### config.mk
export PLATFORM = asap7
export DESIGN_NAME = stream_packer_flat
export DESIGN_NICKNAME = d
export VERILOG_FILES = /design/src/rtl/stream_packer_pkg.sv /design/src/rtl/stream_packer_if.sv /design/src/rtl/stream_packer.sv /design/src/flat_wrapper.sv
export SDC_FILE = /design/constraint.sdc
export NUM_CORES = 1
export LEC_CHECK = 0
export BUFFER_PORTS_ARGS = -buffer_cell BUFx4_ASAP7_75t_R
export CORE_UTILIZATION = 43
export CORNER = BC
export CTS_BUF_LIST = BUFx4_ASAP7_75t_R
export CTS_CLUSTER_SIZE = 12
export DETAILED_ROUTE_END_ITERATION = 6
export PLACE_DENSITY = 0.68
export REMOVE_ABC_BUFFERS = 1
export SYNTH_ARGS = -nofsm -noshare
export SYNTH_HDL_FRONTEND = slang
export SYNTH_SLANG_ARGS = --single-unit
export TNS_END_PERCENT = 50
### constraint.sdc
# times in ps, capacitances in fF
create_clock -name clk -period 370 [get_ports clk]
set_clock_uncertainty 15 [all_clocks]
set_input_delay 37 -clock clk [delete_from_list [all_inputs] [get_ports clk]]
set_output_delay 37 -clock clk [all_outputs]
set_load 0.5 [all_outputs]
### src/rtl/stream_packer_pkg.sv
// stream_packer_pkg
//   Shared definitions for the stream packer and neighbouring wide-port blocks:
//   packer state encodings and the lane-offset helper.
//   No ports (package).
package stream_packer_pkg;

    typedef logic [0:0] state_t;

    // Encodings stay fixed so they match the existing fifo-side blocks.
    localparam state_t ST_FILL = 1'b0;
    localparam state_t ST_HOLD = 1'b1;

    // Bit offset of lane 'lane' in a packed word of 'width'-bit lanes.
    function automatic int unsigned lane_lsb(input int unsigned lane, input int unsigned width);
        return lane * width;
    endfunction

endpackage

### src/rtl/stream_packer_if.sv
// stream_packer_if
//   Bundles the narrow input stream and the packed output stream of the packer.
//   Signals:
//     data_i / data_i_valid / data_i_last / data_i_ready   narrow word stream
//     data_o / data_o_mask / data_o_last / data_o_valid / data_o_ready   packed stream
//   Modports:
//     slave   the packer (consumes data_i, produces data_o)
//     master  the environment (produces data_i, consumes data_o)
interface stream_packer_if #(
    parameter int unsigned DATA_WIDTH = 32,
    parameter int unsigned PACK_RATIO = 4
);
    import stream_packer_pkg::*;

    localparam int unsigned OUT_WIDTH = DATA_WIDTH * PACK_RATIO;

    logic [DATA_WIDTH-1:0] data_i;
    logic                  data_i_valid;
    logic                  data_i_ready;
    logic                  data_i_last;
    logic [OUT_WIDTH-1:0]  data_o;
    logic [PACK_RATIO-1:0] data_o_mask;
    logic                  data_o_last;
    logic                  data_o_valid;
    logic                  data_o_ready;

    modport slave (
        input  data_i, data_i_valid, data_i_last, data_o_ready,
        output data_i_ready, data_o, data_o_mask, data_o_last, data_o_valid
    );

    modport master (
        output data_i, data_i_valid, data_i_last, data_o_ready,
        input  data_i_ready, data_o, data_o_mask, data_o_last, data_o_valid
    );

endinterface

### src/rtl/stream_packer.sv
// stream_packer
//   Packs PACK_RATIO consecutive narrow words into one wide word with a lane
//   mask. A packet is closed early when data_i_last is accepted. Sustains one
//   input word per cycle, including the cycle in which a full packet drains.
//   Ports:
//     clk        clock, rising edge
//     nreset_i   asynchronous, active-low reset
//     bus        stream_packer_if.slave (narrow input stream, packed output stream)
module stream_packer #(
    parameter int unsigned DATA_WIDTH = 32,
    parameter int unsigned PACK_RATIO = 4
) (
    input  logic            clk,
    input  logic            nreset_i,
    stream_packer_if.slave  bus
);
    import stream_packer_pkg::*;

    localparam int unsigned OUT_WIDTH = DATA_WIDTH * PACK_RATIO;
    localparam int unsigned CNT_WIDTH = $clog2(PACK_RATIO);
    localparam logic [CNT_WIDTH-1:0] LAST_LANE = CNT_WIDTH'(PACK_RATIO - 1);

    state_t                state_q, state_n;
    logic [CNT_WIDTH-1:0]  cnt_q, cnt_n;
    logic [OUT_WIDTH-1:0]  data_q, data_n;
    logic [PACK_RATIO-1:0] mask_q, mask_n;
    logic                  last_q, last_n;
    logic [PACK_RATIO-1:0] lane_we;
    logic                  out_valid;
    logic                  accept;
    logic                  drain;

    assign out_valid = (state_q == ST_HOLD);

    assign bus.data_i_ready = ~out_valid | bus.data_o_ready;
    assign accept           = bus.data_i_valid & bus.data_i_ready;
    assign drain            = out_valid & bus.data_o_ready;

    // cnt is always 0 in HOLD, so the same decode picks lane 0 for a word
    // accepted in the drain cycle.
    for (genvar k = 0; k < PACK_RATIO; k++) begin : g_lane_we
        assign lane_we[k] = accept & (cnt_q == CNT_WIDTH'(k));
    end

    always_comb begin
        state_n = state_q;
        cnt_n   = cnt_q;
        last_n  = last_q;
        data_n  = data_q;
        mask_n  = mask_q;

        // A drain clears every lane; a lane written in the same cycle wins.
        for (int unsigned k = 0; k < PACK_RATIO; k++) begin
            if (lane_we[k]) begin
                data_n[lane_lsb(k, DATA_WIDTH) +: DATA_WIDTH] = bus.data_i;
                mask_n[k] = 1'b1;
            end else if (drain) begin
                data_n[lane_lsb(k, DATA_WIDTH) +: DATA_WIDTH] = '0;
                mask_n[k] = 1'b0;
            end
        end

        case (state_q)
            ST_FILL: begin
                if (accept) begin
                    if (cnt_q == LAST_LANE || bus.data_i_last) begin
                        state_n = ST_HOLD;
                        last_n  = bus.data_i_last;
                        cnt_n   = '0;
                    end else begin
                        cnt_n = cnt_q + CNT_WIDTH'(1);
                    end
                end
            end
            ST_HOLD: begin
                if (drain) begin
                    if (accept && bus.data_i_last) begin
                        // Single-word packet closed in the drain cycle.
                        state_n = ST_HOLD;
                        last_n  = 1'b1;
                        cnt_n   = '0;
                    end else if (accept) begin
                        state_n = ST_FILL;
                        last_n  = 1'b0;
                        cnt_n   = CNT_WIDTH'(1);
                    end else begin
                        state_n = ST_FILL;
                        last_n  = 1'b0;
                        cnt_n   = '0;
                    end
                end
            end
            default: begin
                state_n = ST_FILL;
            end
        endcase
    end

    always_ff @(posedge clk or negedge nreset_i) begin
        if (!nreset_i) begin
            state_q <= ST_FILL;
            cnt_q   <= '0;
            data_q  <= '0;
            mask_q  <= '0;
            last_q  <= 1'b0;
        end else begin
            state_q <= state_n;
            cnt_q   <= cnt_n;
            data_q  <= data_n;
            mask_q  <= mask_n;
            last_q  <= last_n;
        end
    end

    assign bus.data_o       = data_q;
    assign bus.data_o_mask  = mask_q;
    assign bus.data_o_last  = last_q;
    assign bus.data_o_valid = out_valid;

endmodule

### src/flat_wrapper.sv
// flat-port wrapper written by rule: the top's interface ports become plain ports
module stream_packer_flat import stream_packer_pkg::*;
#(
    parameter int unsigned DATA_WIDTH = 32,
    parameter int unsigned PACK_RATIO = 4
)
  (clk, nreset_i, bus_data_i, bus_data_i_valid, bus_data_i_last, bus_data_o_ready, bus_data_i_ready, bus_data_o, bus_data_o_mask, bus_data_o_last, bus_data_o_valid);
  stream_packer_if #(.DATA_WIDTH(DATA_WIDTH), .PACK_RATIO(PACK_RATIO)) bus_i ();
  input  logic clk;
  input  logic nreset_i;
  input wire logic [$bits(bus_i.data_i)-1:0] bus_data_i;
  input wire logic [$bits(bus_i.data_i_valid)-1:0] bus_data_i_valid;
  input wire logic [$bits(bus_i.data_i_last)-1:0] bus_data_i_last;
  input wire logic [$bits(bus_i.data_o_ready)-1:0] bus_data_o_ready;
  output wire logic [$bits(bus_i.data_i_ready)-1:0] bus_data_i_ready;
  output wire logic [$bits(bus_i.data_o)-1:0] bus_data_o;
  output wire logic [$bits(bus_i.data_o_mask)-1:0] bus_data_o_mask;
  output wire logic [$bits(bus_i.data_o_last)-1:0] bus_data_o_last;
  output wire logic [$bits(bus_i.data_o_valid)-1:0] bus_data_o_valid;
  assign bus_i.data_i = bus_data_i;
  assign bus_i.data_i_valid = bus_data_i_valid;
  assign bus_i.data_i_last = bus_data_i_last;
  assign bus_i.data_o_ready = bus_data_o_ready;
  assign bus_data_i_ready = bus_i.data_i_ready;
  assign bus_data_o = bus_i.data_o;
  assign bus_data_o_mask = bus_i.data_o_mask;
  assign bus_data_o_last = bus_i.data_o_last;
  assign bus_data_o_valid = bus_i.data_o_valid;
  stream_packer #(.DATA_WIDTH(DATA_WIDTH), .PACK_RATIO(PACK_RATIO)) u_core (.clk(clk), .nreset_i(nreset_i), .bus(bus_i));
endmodule
Word-level counts from Yosys, hierarchy flattened
Cells that the tools add are included.
{"block": "word_totals", "regBits": 136, "in_bits": 37, "out_inout_bits": 135, "elab_cells": 60}
{"block": "classes", "addsub": 1, "n_eq_ne": 6, "n_mux": 25, "bitwise": 8, "n_reduce_logical": 9}
{"operator": "32-bit 2-to-1 mux", "count": 5}
{"operator": "1-bit 2-to-1 mux", "count": 13}
{"operator": "2-bit 2-to-1 mux", "count": 4}
{"operator": "2-bit nonzero test", "count": 4}
{"operator": "1-bit bitwise AND", "count": 6}
{"operator": "2-bit equality test (second input constant)", "count": 2}
{"operator": "2-bit inequality test (second input constant)", "count": 2}
{"operator": "1-bit one-hot mux with 2 select lines", "count": 2}
{"operator": "2-bit one-hot mux with 2 select lines", "count": 1}
{"operator": "3-bit AND reduction", "count": 1}
{"operator": "2-bit by 1-bit adder with 2-bit output (second input constant)", "count": 1}
{"operator": "2-bit by 1-bit equality test with 1-bit output (second input constant)", "count": 1}
{"operator": "2-bit zero test", "count": 1}
{"operator": "2-bit by 1-bit inequality test with 1-bit output (second input constant)", "count": 1}
{"operator": "2-bit AND reduction", "count": 1}
{"operator": "1-bit logical AND", "count": 1}
{"operator": "1-bit logical OR", "count": 1}
{"operator": "1-bit NOT", "count": 1}
{"operator": "1-bit bitwise OR", "count": 1}

Depth between registers and ports, before layout
Gate-level depths: netlist (run 1).
{"block": "depth", "word_depth": 7, "mapped_depth": 6, "depth_no_buf": 4}

Worst setup path before layout (run 1)
Ideal clock, no wire load.
{"block": "synth_timing", "kind": "register to register", "start": "reg u_core.state_q, in the netlist u_core.bus.data_o_valid", "end": "reg u_core.data_q[22], in the netlist u_core.bus.data_o[22]", "setup_ps": 14.8, "arrival_ps": 158.0, "t_required_ps": 340.2, "slack_ps": 182.2, "path_stages_with_launch": 6, "n_path_buf": 2, "synth_period_minus_slack_ps": 187.8, "cell_sequence": "DFFASRHQNx1 -> OR2x2 -> BUFx6f -> AND4x2 -> BUFx6f -> AO32x2"}
{"block": "synth_between", "elab_chain_cells": 5, "word_cells_on_any_way": 7, "classes_between": "1 x mux; 5 x bitwise; 1 x reduce/logical"}
{"item": "start, declared", "line": "stream_packer.sv:23", "text": "state_t state_q, state_n;"}
{"item": "start signal, assigned", "line": "stream_packer.sv:107", "text": "state_q <= state_n;"}
{"item": "1-bit NOT (*)", "line": "stream_packer.sv:35", "text": "assign bus.data_i_ready = ~out_valid | bus.data_o_ready;"}
{"item": "1-bit bitwise OR (*)", "line": "stream_packer.sv:35"}
{"item": "via bus_data_i_ready", "line": "flat_wrapper.sv:15", "text": "output wire logic [$bits(bus_i.data_i_ready)-1:0] bus_data_i_ready;"}
{"item": "1-bit bitwise AND (*)", "line": "stream_packer.sv:36", "text": "assign accept = bus.data_i_valid & bus.data_i_ready;"}
{"item": "1-bit bitwise AND (*)", "line": "stream_packer.sv:42", "text": "assign lane_we[k] = accept & (cnt_q == CNT_WIDTH'(k));"}
{"item": "32-bit 2-to-1 mux / 2-bit nonzero test (equally long branches)"}
{"item": "end signal, assigned", "line": "stream_packer.sv:109", "text": "data_q <= data_n;"}
{"item": "end, declared", "line": "stream_packer.sv:25", "text": "logic [OUT_WIDTH-1:0] data_q, data_n;"}
The timed path passes the listed nets; every way through them passes the cells marked *.
A chain may end at the register's enable or synchronous reset.

Final worst setup path (run 1)
{"block": "layout_timing", "start": "reg u_core.state_q, in the netlist u_core.bus.data_o_valid", "end": "reg u_core.data_q[84], in the netlist u_core.bus.data_o[84]"}
{"block": "layout_between", "elab_chain_cells": 5, "word_cells_on_any_way": 7, "classes_between": "1 x mux; 5 x bitwise; 1 x reduce/logical"}
{"item": "1-bit NOT", "line": "stream_packer.sv:35"}
{"item": "1-bit bitwise OR", "line": "stream_packer.sv:35"}
{"item": "1-bit bitwise AND", "line": "stream_packer.sv:36"}
{"item": "1-bit bitwise AND", "line": "stream_packer.sv:42"}
{"item": "32-bit 2-to-1 mux / 2-bit nonzero test (equally long branches)"}
Several ways; a longest one is shown, not always the timed one.

==> results of run 1 <==
## where the power goes
group / internal (µW) / switching (µW) / leakage [µW] / total (µW)
sequential: 547 / 34.3 / 0.0144 / 581
clock: 133 / 222 / 0.00219 / 354
combinational: 284 / 198 / 0.0323 / 482
total: 963 / 454 / 0.0489 / 1420
## worst max-delay path, stage by stage, from the launching register on
cell and delay [ps]:
DFFASRHQNx1 58, INVx2 18, NAND2x2 45, BUFx6f 34, AO32x2 32
## per-stage QoR
step | instances | util
3_5_place_dp | 844 | 0.562
3_3_place_gp | 844 | 0.562
6_report | 946 | 0.606
4_1_cts | 945 | 0.605
2_1_floorplan | 569 | -
5_1_grt | 946 | 0.606
## layout by cell type (no fill, tap or decap), types with 3 or more instances in the layout
master and count:
AO21x1 7, TIEHIx1 136, BUFx4 188, BUFx3 3
INVx5 6, INVx3 3, OR3x1 4, INVx2 7
AO32x1 71, AO32x2 58, DFFASRHQNx1 136, INVx1 137
BUFx2 70
## layout make-up
cell class	instances	area share
clock buffers	17	0.0156
clock inverters	15	0.0111
inverters	140	0.0554
multi-input cells	157	0.168
flip-flops and latches	136	0.463
well taps	100	0.0262
tie cells	136	0.0535
repair buffers	245	0.206
## sequential cells by signal, summed over array words and instances (netlist names)
register,flops
u_core.bus.data_o,128
u_core.bus.data_o_mask,4
u_core.cnt_q,2
u_core.bus.data_o_last,1
u_core.bus.data_o_valid,1
## routing by layer
metal	global-route usage	wire length, µm
M7	0	0
M4	0.0444	283
M2	0.217	649
M5	0.0293	72
M3	0.207	1040
M6	0	0
## kinds of logic after synthesis
family | after synthesis
other cells | 1
compound gates | 140
flops | 136
buf+inv | 181
simple gates | 17
## worst min-delay path by stage
| stage | startpoint | end | slack, ps |
|---|---|---|---|
| 2_1_floorplan | nreset_i | u_core.bus.data_o[0] | 5 |
| 3_3_place_gp | u_core.bus.data_o_mask[2] | u_core.bus.data_o_mask[2] | 33 |
| 3_5_place_dp | u_core.bus.data_o_mask[0] | u_core.bus.data_o_mask[0] | 33 |
| 4_1_cts | bus_data_o_ready | u_core.cnt_q[0] | 6 |
| 5_1_grt | bus_data_i[17] | u_core.bus.data_o[49] | 4 |
| 6_report | nreset_i | u_core.bus.data_o[60] | -7 |
==> flow_metrics.py, run 1 <==
metrics = {
    "outcome": {
        "status": "finished with violations",
        "violations": "negative hold slack",
    },
    "sta": {
        "period_needed_ps": 251,
        "fin_worst_hold_slack_ps": -6.53,
        "rsz0062_at_grt": "no",
        "worst_pin_slew_ps": 304,
        "fmax_mhz": 3990,
        "fin_ws_ps": 119,
        "finalSetupTns_ps": 0,
        "min_period_over_period": 0.677,
        "setup_viol": 0,
        "relSlewSlack": 0.0486,
        "finalHoldViolations": 3,
        "final_max_slew_viol_count": 0,
    },
    "clock_tree": {
        "cts_hold_buf": 69,
        "cts_buffer_depth": 2,
        "cts_tree": "built",
        "numCtsBuffers": 17,
        "cts.repair.resized": 0,
        "postCtsSetupBuffers": 0,
        "root_buffer": "BUFx4",
        "h-tree-depth": 4,
        "clk_pin_slew_ps": 18,
        "cts_num_sinks": 136,
        "insertion_delay_ps": 55,
    },
    "drt": {
        "wl_per_cell_um": 2.16,
        "vias_per_cell": 7.00,
        "first_iter_violations": 239,
        "ant_nets": 0,
        "drc": 0,
        "drtPass1Iterations": 4,
        "vias": 6624,
        "routed_wl_mm": 2.04,
    },
    "logic_synthesis": {
        "synth.area.top_cells": "DFFASRHQNx1 64%, AO32x1 10%, AO32x2 9.5%",
        "synth_top_area_frac": 0.644,
        "synth-compound-area-share": 0.212,
        "ys.flop_type": "DFFASRHQNx1",
        "post_synth_inst_count": 475,
        "synthSimpleGateAreaFrac": 0.0209,
        "synth_common_cells": "137 x INVx1, 136 x DFFASRHQNx1, 71 x AO32x1, 58 x AO32x2, 25 x BUFx2",
        "synth_area_um2": 80.1,
        "synth.most_common_cell": "INVx1",
        "synth_area_per_cell_um2": 0.169,
        "ys_seq_area_frac": 0.644,
        "ys_warn_count": 1,
        "synth-async-reset-ratio": 1.00,
        "synth_comb_area_leader": "compound AO/OA/AOI/OAI gates",
        "synthAdderAreaFrac": 0,
        "yosys.area.top_type": "DFFASRHQNx1",
        "ys_seq_elements": 136,
        "ys_types": 22,
        "synth_xor_area_frac": 0,
    },
    "worst_setup_path": {
        "worstSetupPathType": "register to register",
        "rrSetupSlack_ps": 119,
        "worstSetupEndpoint": "u_core.bus.data_o[84]",
        "cp-end-kind": "register",
        "start_kind": "register",
        "rr_endpoint": "u_core.bus.data_o[84]",
        "rr_worst_depth": 4,
        "crit_fanout": 70,
        "timing.rr.start": "u_core.bus.data_o_valid",
        "worstPathRequired_ps": 397,
        "worst_ep_arrival_time_ps": 278,
        "crit_path_start": "u_core.bus.data_o_valid",
    },
    "cells_and_area": {
        "multi_input_area_um2": 18.7,
        "drive_above_1_share": 0.410,
        "final_nets": 870,
        "n_antenna_cell": 0,
        "nFillCells": 922,
        "finish.instance_area_um2": 111,
        "seq_area_um2": 51.6,
        "area_delta_synth_final_pct": 38.9,
    },
    "run": {
        "drv_cap": 0,
    },
    "global_route": {
        "overflow": 0,
        "grt_usage": 0.101,
        "grt_max_degree": 98,
        "first_global_vias": 5984,
        "grt_pass1_wl_mm": 3.13,
    },
    "placed_design": {
        "dpl.hpwl_mm": 1.32,
        "dpl-instance-area_um2": 103,
        "place_ws_ps": 132,
        "io_buffers": 171,
        "gp_congestion": 0.586,
    },
    "die": {
        "initial_core_util": 0.436,
        "die_area_um2": 245,
        "chipHeight_um": 15.6,
        "rows": 50,
        "core_um2": 184,
        "io_pins": 172,
        "die_w_um": 15.6,
    },
    "pwr": {
        "vdd_drop_max_v": 0.00346,
        "cellLeakagePower_uw": 0.0489,
        "power_density_nw_per_um2": 12700,
        "power.total_uw": 1420,
    },
    "min_path": {
        "hold_path.class": "input pin to asynchronous set/reset pin",
    },
}
Note: power is estimated with default switching activity, not from simulation.
==> inputs of run 2 (changes only) <==
--- a/config.mk
+++ b/config.mk
@@ -11,7 +11,7 @@
 export CTS_BUF_LIST = BUFx4_ASAP7_75t_R
 export CTS_CLUSTER_SIZE = 12
 export DETAILED_ROUTE_END_ITERATION = 6
-export PLACE_DENSITY = 0.68
+export PLACE_DENSITY = 0.71
 export REMOVE_ABC_BUFFERS = 1
 export SYNTH_ARGS = -nofsm -noshare
 export SYNTH_HDL_FRONTEND = slang
==> constraint.sdc (replaced) <==
# times in ps, capacitances in fF
create_clock -name clk -period 219 [get_ports clk]
set_clock_uncertainty 15 [all_clocks]
set_input_delay 21.9 -clock clk [delete_from_list [all_inputs] [get_ports clk]]
set_output_delay 21.9 -clock clk [all_outputs]
set_load 0.5 [all_outputs]
==> run 2 against run 1 <==
  * The run now ends clean
  * Final cell count increased by 9.3%
  * Count of clock-buffer cells in the layout rose by 3
  * Sequential cell count is the same
  * Fmax up 15%
  * Non-clock buffer count is 89 higher
  * Register-to-register slack got worse by 120 ps
  * Die area is the same
  * Worst setup slack got worse by 120 ps
  * Wire length increased by 6.1%
  * Global-route usage grew 0.57 points
  * First-iteration DRC count up 2.9%
  * Via count up 4.4%
  * Critical path type unchanged
  * Critical endpoint is now u_core.bus.data_o[124]
  * Largest cell class unchanged
  * Largest power group unchanged
==> flow_metrics.py, run 2 (synthesized netlist as in run 1, its figures left out) <==
metrics = {
    "outcome": {
        "status": "complete, no violations",
    },
    "drt": {
        "drc": 0,
        "routed_wl_mm": 2.17,
        "wl_per_cell_um": 2.10,
        "vias_per_cell": 6.69,
        "ant_nets": 0,
        "first_iter_violations": 246,
        "drtPass1Iterations": 4,
        "vias": 6914,
    },
    "global_route": {
        "grt_usage": 0.107,
        "first_global_vias": 6443,
        "grt_max_degree": 69,
        "overflow": 0,
        "grt_pass1_wl_mm": 3.31,
    },
    "worst_setup_path": {
        "crit_path_start": "u_core.bus.data_o_valid",
        "cp-end-kind": "register",
        "worstSetupPathType": "register to register",
        "worst_ep_arrival_time_ps": 243,
        "crit_fanout": 68,
        "timing.rr.start": "u_core.bus.data_o_valid",
        "start_kind": "register",
        "worstPathRequired_ps": 245,
    },
    "placed_design": {
        "gp_congestion": 0.559,
        "io_buffers": 171,
        "dpl.hpwl_mm": 1.45,
    },
    "die": {
        "rows": 50,
        "io_pins": 172,
        "die_area_um2": 245,
        "core_um2": 184,
        "die_w_um": 15.6,
        "initial_core_util": 0.436,
        "chipHeight_um": 15.6,
    },
    "sta": {
        "fmax_mhz": 4590,
        "relSlewSlack": 0.574,
        "worst_pin_slew_ps": 136,
        "min_period_over_period": 0.994,
        "final_max_slew_viol_count": 0,
        "finalHoldViolations": 0,
        "rsz0062_at_grt": "no",
        "fin_worst_hold_slack_ps": 6.24,
        "period_needed_ps": 218,
        "setup_viol": 0,
    },
    "run": {
        "drv_cap": 0,
    },
    "clock_tree": {
        "numCtsBuffers": 17,
        "cts_num_sinks": 136,
        "postCtsSetupBuffers": 0,
        "cts_tree": "built",
        "cts.repair.resized": 0,
        "cts_buffer_depth": 2,
        "insertion_delay_ps": 54,
        "h-tree-depth": 4,
        "root_buffer": "BUFx4",
        "clk_pin_slew_ps": 17,
    },
    "cells_and_area": {
        "multi_input_area_um2": 18.7,
        "n_antenna_cell": 0,
        "largest_reg_flops": 128,
        "seq_area_um2": 51.6,
        "final_nets": 959,
        "fin_util": 0.642,
        "area_delta_synth_final_pct": 47.3,
        "layout_commonest_cell": "BUFx4",
        "drive_above_1_share": 0.466,
        "nFillCells": 873,
        "most-common-layout-cells": "191 x BUFx4, 142 x BUFx2, 137 x INVx1",
    },
    "pwr": {
        "cellLeakagePower_uw": 0.0543,
        "vdd_drop_max_v": 0.00557,
        "power_density_nw_per_um2": 20700,
    },
    "min_path": {
        "hold_path.class": "input pin to asynchronous set/reset pin",
    },
}
## run 2: cell types whose count changed in the layout (fill, tap and decap cells not counted), sizes merged
cell and delta:
BUF +92, INV -4
## run 2: layout make-up
type | count | area share
tap | 100 | 0.0247
multi-input combinational | 157 | 0.159
sequential | 136 | 0.437
inverter | 140 | 0.0523
clock buffer | 20 | 0.0173
tie | 136 | 0.0504
clock inverter | 11 | 0.00643
timing repair buffer | 334 | 0.253
## run 2: worst paths after layout
path / endpoint / slack (ps) / cells after the start
setup / recovery: u_core.bus.data_o[124] / 1 / 5
hold / removal: u_core.cnt_q[0] / 6 / 5
setup reg to reg: u_core.bus.data_o[124] / 1 / 5
hold reg to reg: u_core.bus.data_o_mask[1] / 34 / 2
max in group asynchronous: u_core.bus.data_o[84] / 124 / 5
min in group clk: u_core.bus.data_o[121] / 6 / 5
## run 2: worst max-delay path, stage by stage, from the launching register on
cell and delay [ps]:
DFFASRHQNx1 57, INVx2 19, NAND2x2 16, BUFx6f 22, AO32x1 29, BUFx2 14
## run 2: routing by layer
| metal | vias to the layer above | wire (µm) | global-route usage |
|---|---|---|---|
| M3 | 613 | 1120 | 0.223 |
| M7 | - | 0 | 0 |
| M4 | 114 | 296 | 0.0438 |
| M5 | 0 | 87 | 0.0310 |
| M2 | 3762 | 665 | 0.226 |
| M6 | 0 | 0 | 0 |
| M1 | 2425 | - | - |
## run 2: timing repair
| action | 4_1_cts | 5_1_grt |
|---|---|---|
| endpoints found under the setup margin | 0 | 0 |
| endpoints found under the hold margin | 172 | 1 |
| hold buffers | 141 | 1 |
## run 2: report_power, final
part	switching, µW	internal (µW)	total, µW
registers	56.2	924	980
clock network	336	238	573
logic	358	531	889
total	749	1690	2440
## run 2: stage by stage
| stage | area, µm² | cells | setup slack [ps] | TNS (ps) | total power [µW] |
|---|---|---|---|---|---|
| finish | 118 | 1034 | 1.35 | 0 | 2440 |
| CTS | 118 | 1033 | 15.5 | 0 | 2450 |
| detailed placement | 105 | 861 | 26.2 | 0 | 1800 |
| global placement | 105 | 861 | 29.2 | 0 | 1790 |
| floorplan | 82.3 | 569 | -99.6 | -12562 | 1350 |
| global route | 118 | 1034 | 0.719 | 0 | 2520 |
==> inputs of run 3 (changes only) <==
--- a/config.mk
+++ b/config.mk
@@ -5,13 +5,13 @@
 export SDC_FILE = /design/constraint.sdc
 export NUM_CORES = 1
 export LEC_CHECK = 0
-export BUFFER_PORTS_ARGS = -buffer_cell BUFx4_ASAP7_75t_R
 export CORE_UTILIZATION = 43
 export CORNER = BC
 export CTS_BUF_LIST = BUFx4_ASAP7_75t_R
 export CTS_CLUSTER_SIZE = 12
 export DETAILED_ROUTE_END_ITERATION = 6
-export PLACE_DENSITY = 0.71
+export DONT_BUFFER_PORTS = 1
+export GPL_ROUTABILITY_DRIVEN = 0
 export REMOVE_ABC_BUFFERS = 1
 export SYNTH_ARGS = -nofsm -noshare
 export SYNTH_HDL_FRONTEND = slang
==> run 3 against run 2 <==
  * Global-route usage is 0.77 points lower
  * Worst hold slack worse by 3.5 ps
  * Non-clock buffer count is 107 lower
  * Total power is 13% lower
  * Sequential cell count stayed put
  * Count of clock-buffer cells in the layout is 1 lower
  * Fmax is 0.21% lower
  * Wire length is 4.7% lower
  * Clock power is 6.8% lower
  * Critical endpoint is now u_core.bus.data_o[114]
  * Largest cell class unchanged
==> flow_metrics.py, run 3 (synthesized netlist as in run 1, its figures left out) <==
metrics = {
    "pwr": {
        "cellLeakagePower_uw": 0.0428,
        "comb_power_share": 0.289,
        "clockPowerShare": 0.250,
        "intPower_uw": 1440,
        "power_density_nw_per_um2": 20300,
        "power.total_uw": 2130,
        "pwr-share-seq": 0.461,
        "netSwitchingFraction": 0.324,
        "p_sw_uw": 691,
        "vdd_drop_max_v": 0.00531,
    },
    "sta": {
        "fin_ws_ps": 0.885,
        "final_max_slew_viol_count": 0,
        "setup_viol": 0,
        "finalSetupTns_ps": 0,
        "finalHoldViolations": 0,
        "rsz0062_at_grt": "no",
        "min_period_over_period": 0.996,
        "worst_pin_slew_ps": 224,
        "fin_worst_hold_slack_ps": 2.71,
        "relSlewSlack": 0.301,
        "period_needed_ps": 218,
        "fmax_mhz": 4580,
    },
    "placed_design": {
        "dpl.hpwl_mm": 1.29,
        "io_buffers": 0,
        "place_ws_ps": 25.1,
    },
    "global_route": {
        "grt_pass1_wl_mm": 3.05,
        "grt_usage": 0.0992,
        "first_global_vias": 5657,
        "m3_usage": 0.196,
        "use_m4": 0.0586,
        "m2_usage": 0.207,
        "overflow": 0,
        "grt_max_degree": 137,
        "busiest_layer": "M2",
    },
    "worst_setup_path": {
        "worst_ep_arrival_time_ps": 243,
        "rrSetupSlack_ps": 0.9,
        "start_kind": "register",
        "crit_fanout": 63,
        "timing.rr.start": "u_core.bus.data_o_valid",
        "rr_worst_depth": 6,
        "rr_endpoint": "u_core.bus.data_o[114]",
        "cp-end-kind": "register",
        "worstPathRequired_ps": 244,
        "worstSetupPathType": "register to register",
    },
    "die": {
        "die_area_um2": 245,
        "rows": 50,
        "die_w_um": 15.6,
        "core_um2": 184,
        "io_pins": 172,
        "chipHeight_um": 15.6,
        "initial_core_util": 0.436,
    },
    "min_path": {
        "hp-start": "bus_data_i[10]",
        "whs_path_depth": 5,
        "hold_path.class": "input pin to register",
        "min_to": "u_core.bus.data_o[42]",
    },
    "cells_and_area": {
        "multi_input_area_um2": 18.7,
        "largest_reg_flops": 128,
        "layout_commonest_cell": "BUFx2",
        "drive_above_1_share": 0.393,
        "final_nets": 852,
        "area_delta_synth_final_pct": 31.0,
        "n_antenna_cell": 0,
        "most-common-layout-cells": "208 x BUFx2, 137 x INVx1, 136 x DFFASRHQNx1, 136 x TIEHIx1, 71 x AO32x1",
        "fin_util": 0.571,
        "nFillCells": 925,
        "seq_area_um2": 51.6,
    },
    "drt": {
        "drtPass1Iterations": 4,
        "vias_per_cell": 7.01,
        "ant_nets": 0,
        "first_iter_violations": 286,
        "drc": 0,
        "routed_wl_mm": 2.07,
        "wl_per_cell_um": 2.24,
        "vias": 6460,
    },
    "clock_tree": {
        "insertion_delay_ps": 53,
        "numCtsBuffers": 17,
        "h-tree-depth": 4,
        "cts_tree": "built",
        "clk_pin_slew_ps": 17,
        "root_buffer": "BUFx4",
        "cts_buffer_depth": 2,
        "cts_num_sinks": 136,
    },
    "outcome": {
        "status": "complete, no violations",
    },
    "run": {
        "drv_cap": 0,
    },
}
-- run 3: repair_timing --
action	CTS	global route
hold endpoints to repair	272	94
setup buffers	0	0
hold buffers	145	65
-- run 3: critical path, stage by stage, from the launching register on --
cell         delay, ps
DFFASRHQNx1         44
BUFx3               19
INVx2               13
NAND2x2             14
BUFx6f              19
AO32x1              29
BUFx2               14
-- run 3: layout make-up --
cell class	instances	area share
clock buffers	19	0.0185
clock inverters	7	0.00445
inverters	140	0.0588
multi-input cells	157	0.179
flip-flops and latches	136	0.491
well taps	100	0.0278
tie cells	136	0.0567
repair buffers	227	0.164
-- run 3: worst max-delay path by stage --
stage                            start                     end  cells past startpoint
5_1_grt                u_core.cnt_q[0]   u_core.bus.data_o[32]                      6
4_1_cts                u_core.cnt_q[0]   u_core.bus.data_o[46]                      6
2_1_floorplan  u_core.bus.data_o_valid   u_core.bus.data_o[10]                      3
3_3_place_gp           u_core.cnt_q[0]   u_core.bus.data_o[59]                      5
6_report       u_core.bus.data_o_valid  u_core.bus.data_o[114]                      6
3_5_place_dp           u_core.cnt_q[0]   u_core.bus.data_o[59]                      5
-- run 3: metrics by stage --
step	instance area, µm²	cells
finish	105	922
detailed placement	87.0	686
floorplan	82.3	569
global route	105	922
CTS	100	857
global placement	87.0	686
-- run 3: power by group through the flow --
stage | registers, µW | clock network (µW) | logic [µW]
after floorplan | 996 | 0 | 357
after global placement | 1000 | 0 | 437
after detailed placement | 1000 | 0 | 445
after CTS | 983 | 540 | 575
after global routing | 989 | 566 | 649
final | 983 | 534 | 616
-- run 3: per-layer routing --
| metal | wire [µm] | up-vias |
|---|---|---|
| M1 | - | 2206 |
| M2 | 648 | 3544 |
| M3 | 1000 | 606 |
| M4 | 339 | 104 |
| M5 | 76 | 0 |
| M6 | 0 | 0 |
| M7 | 0 | - |
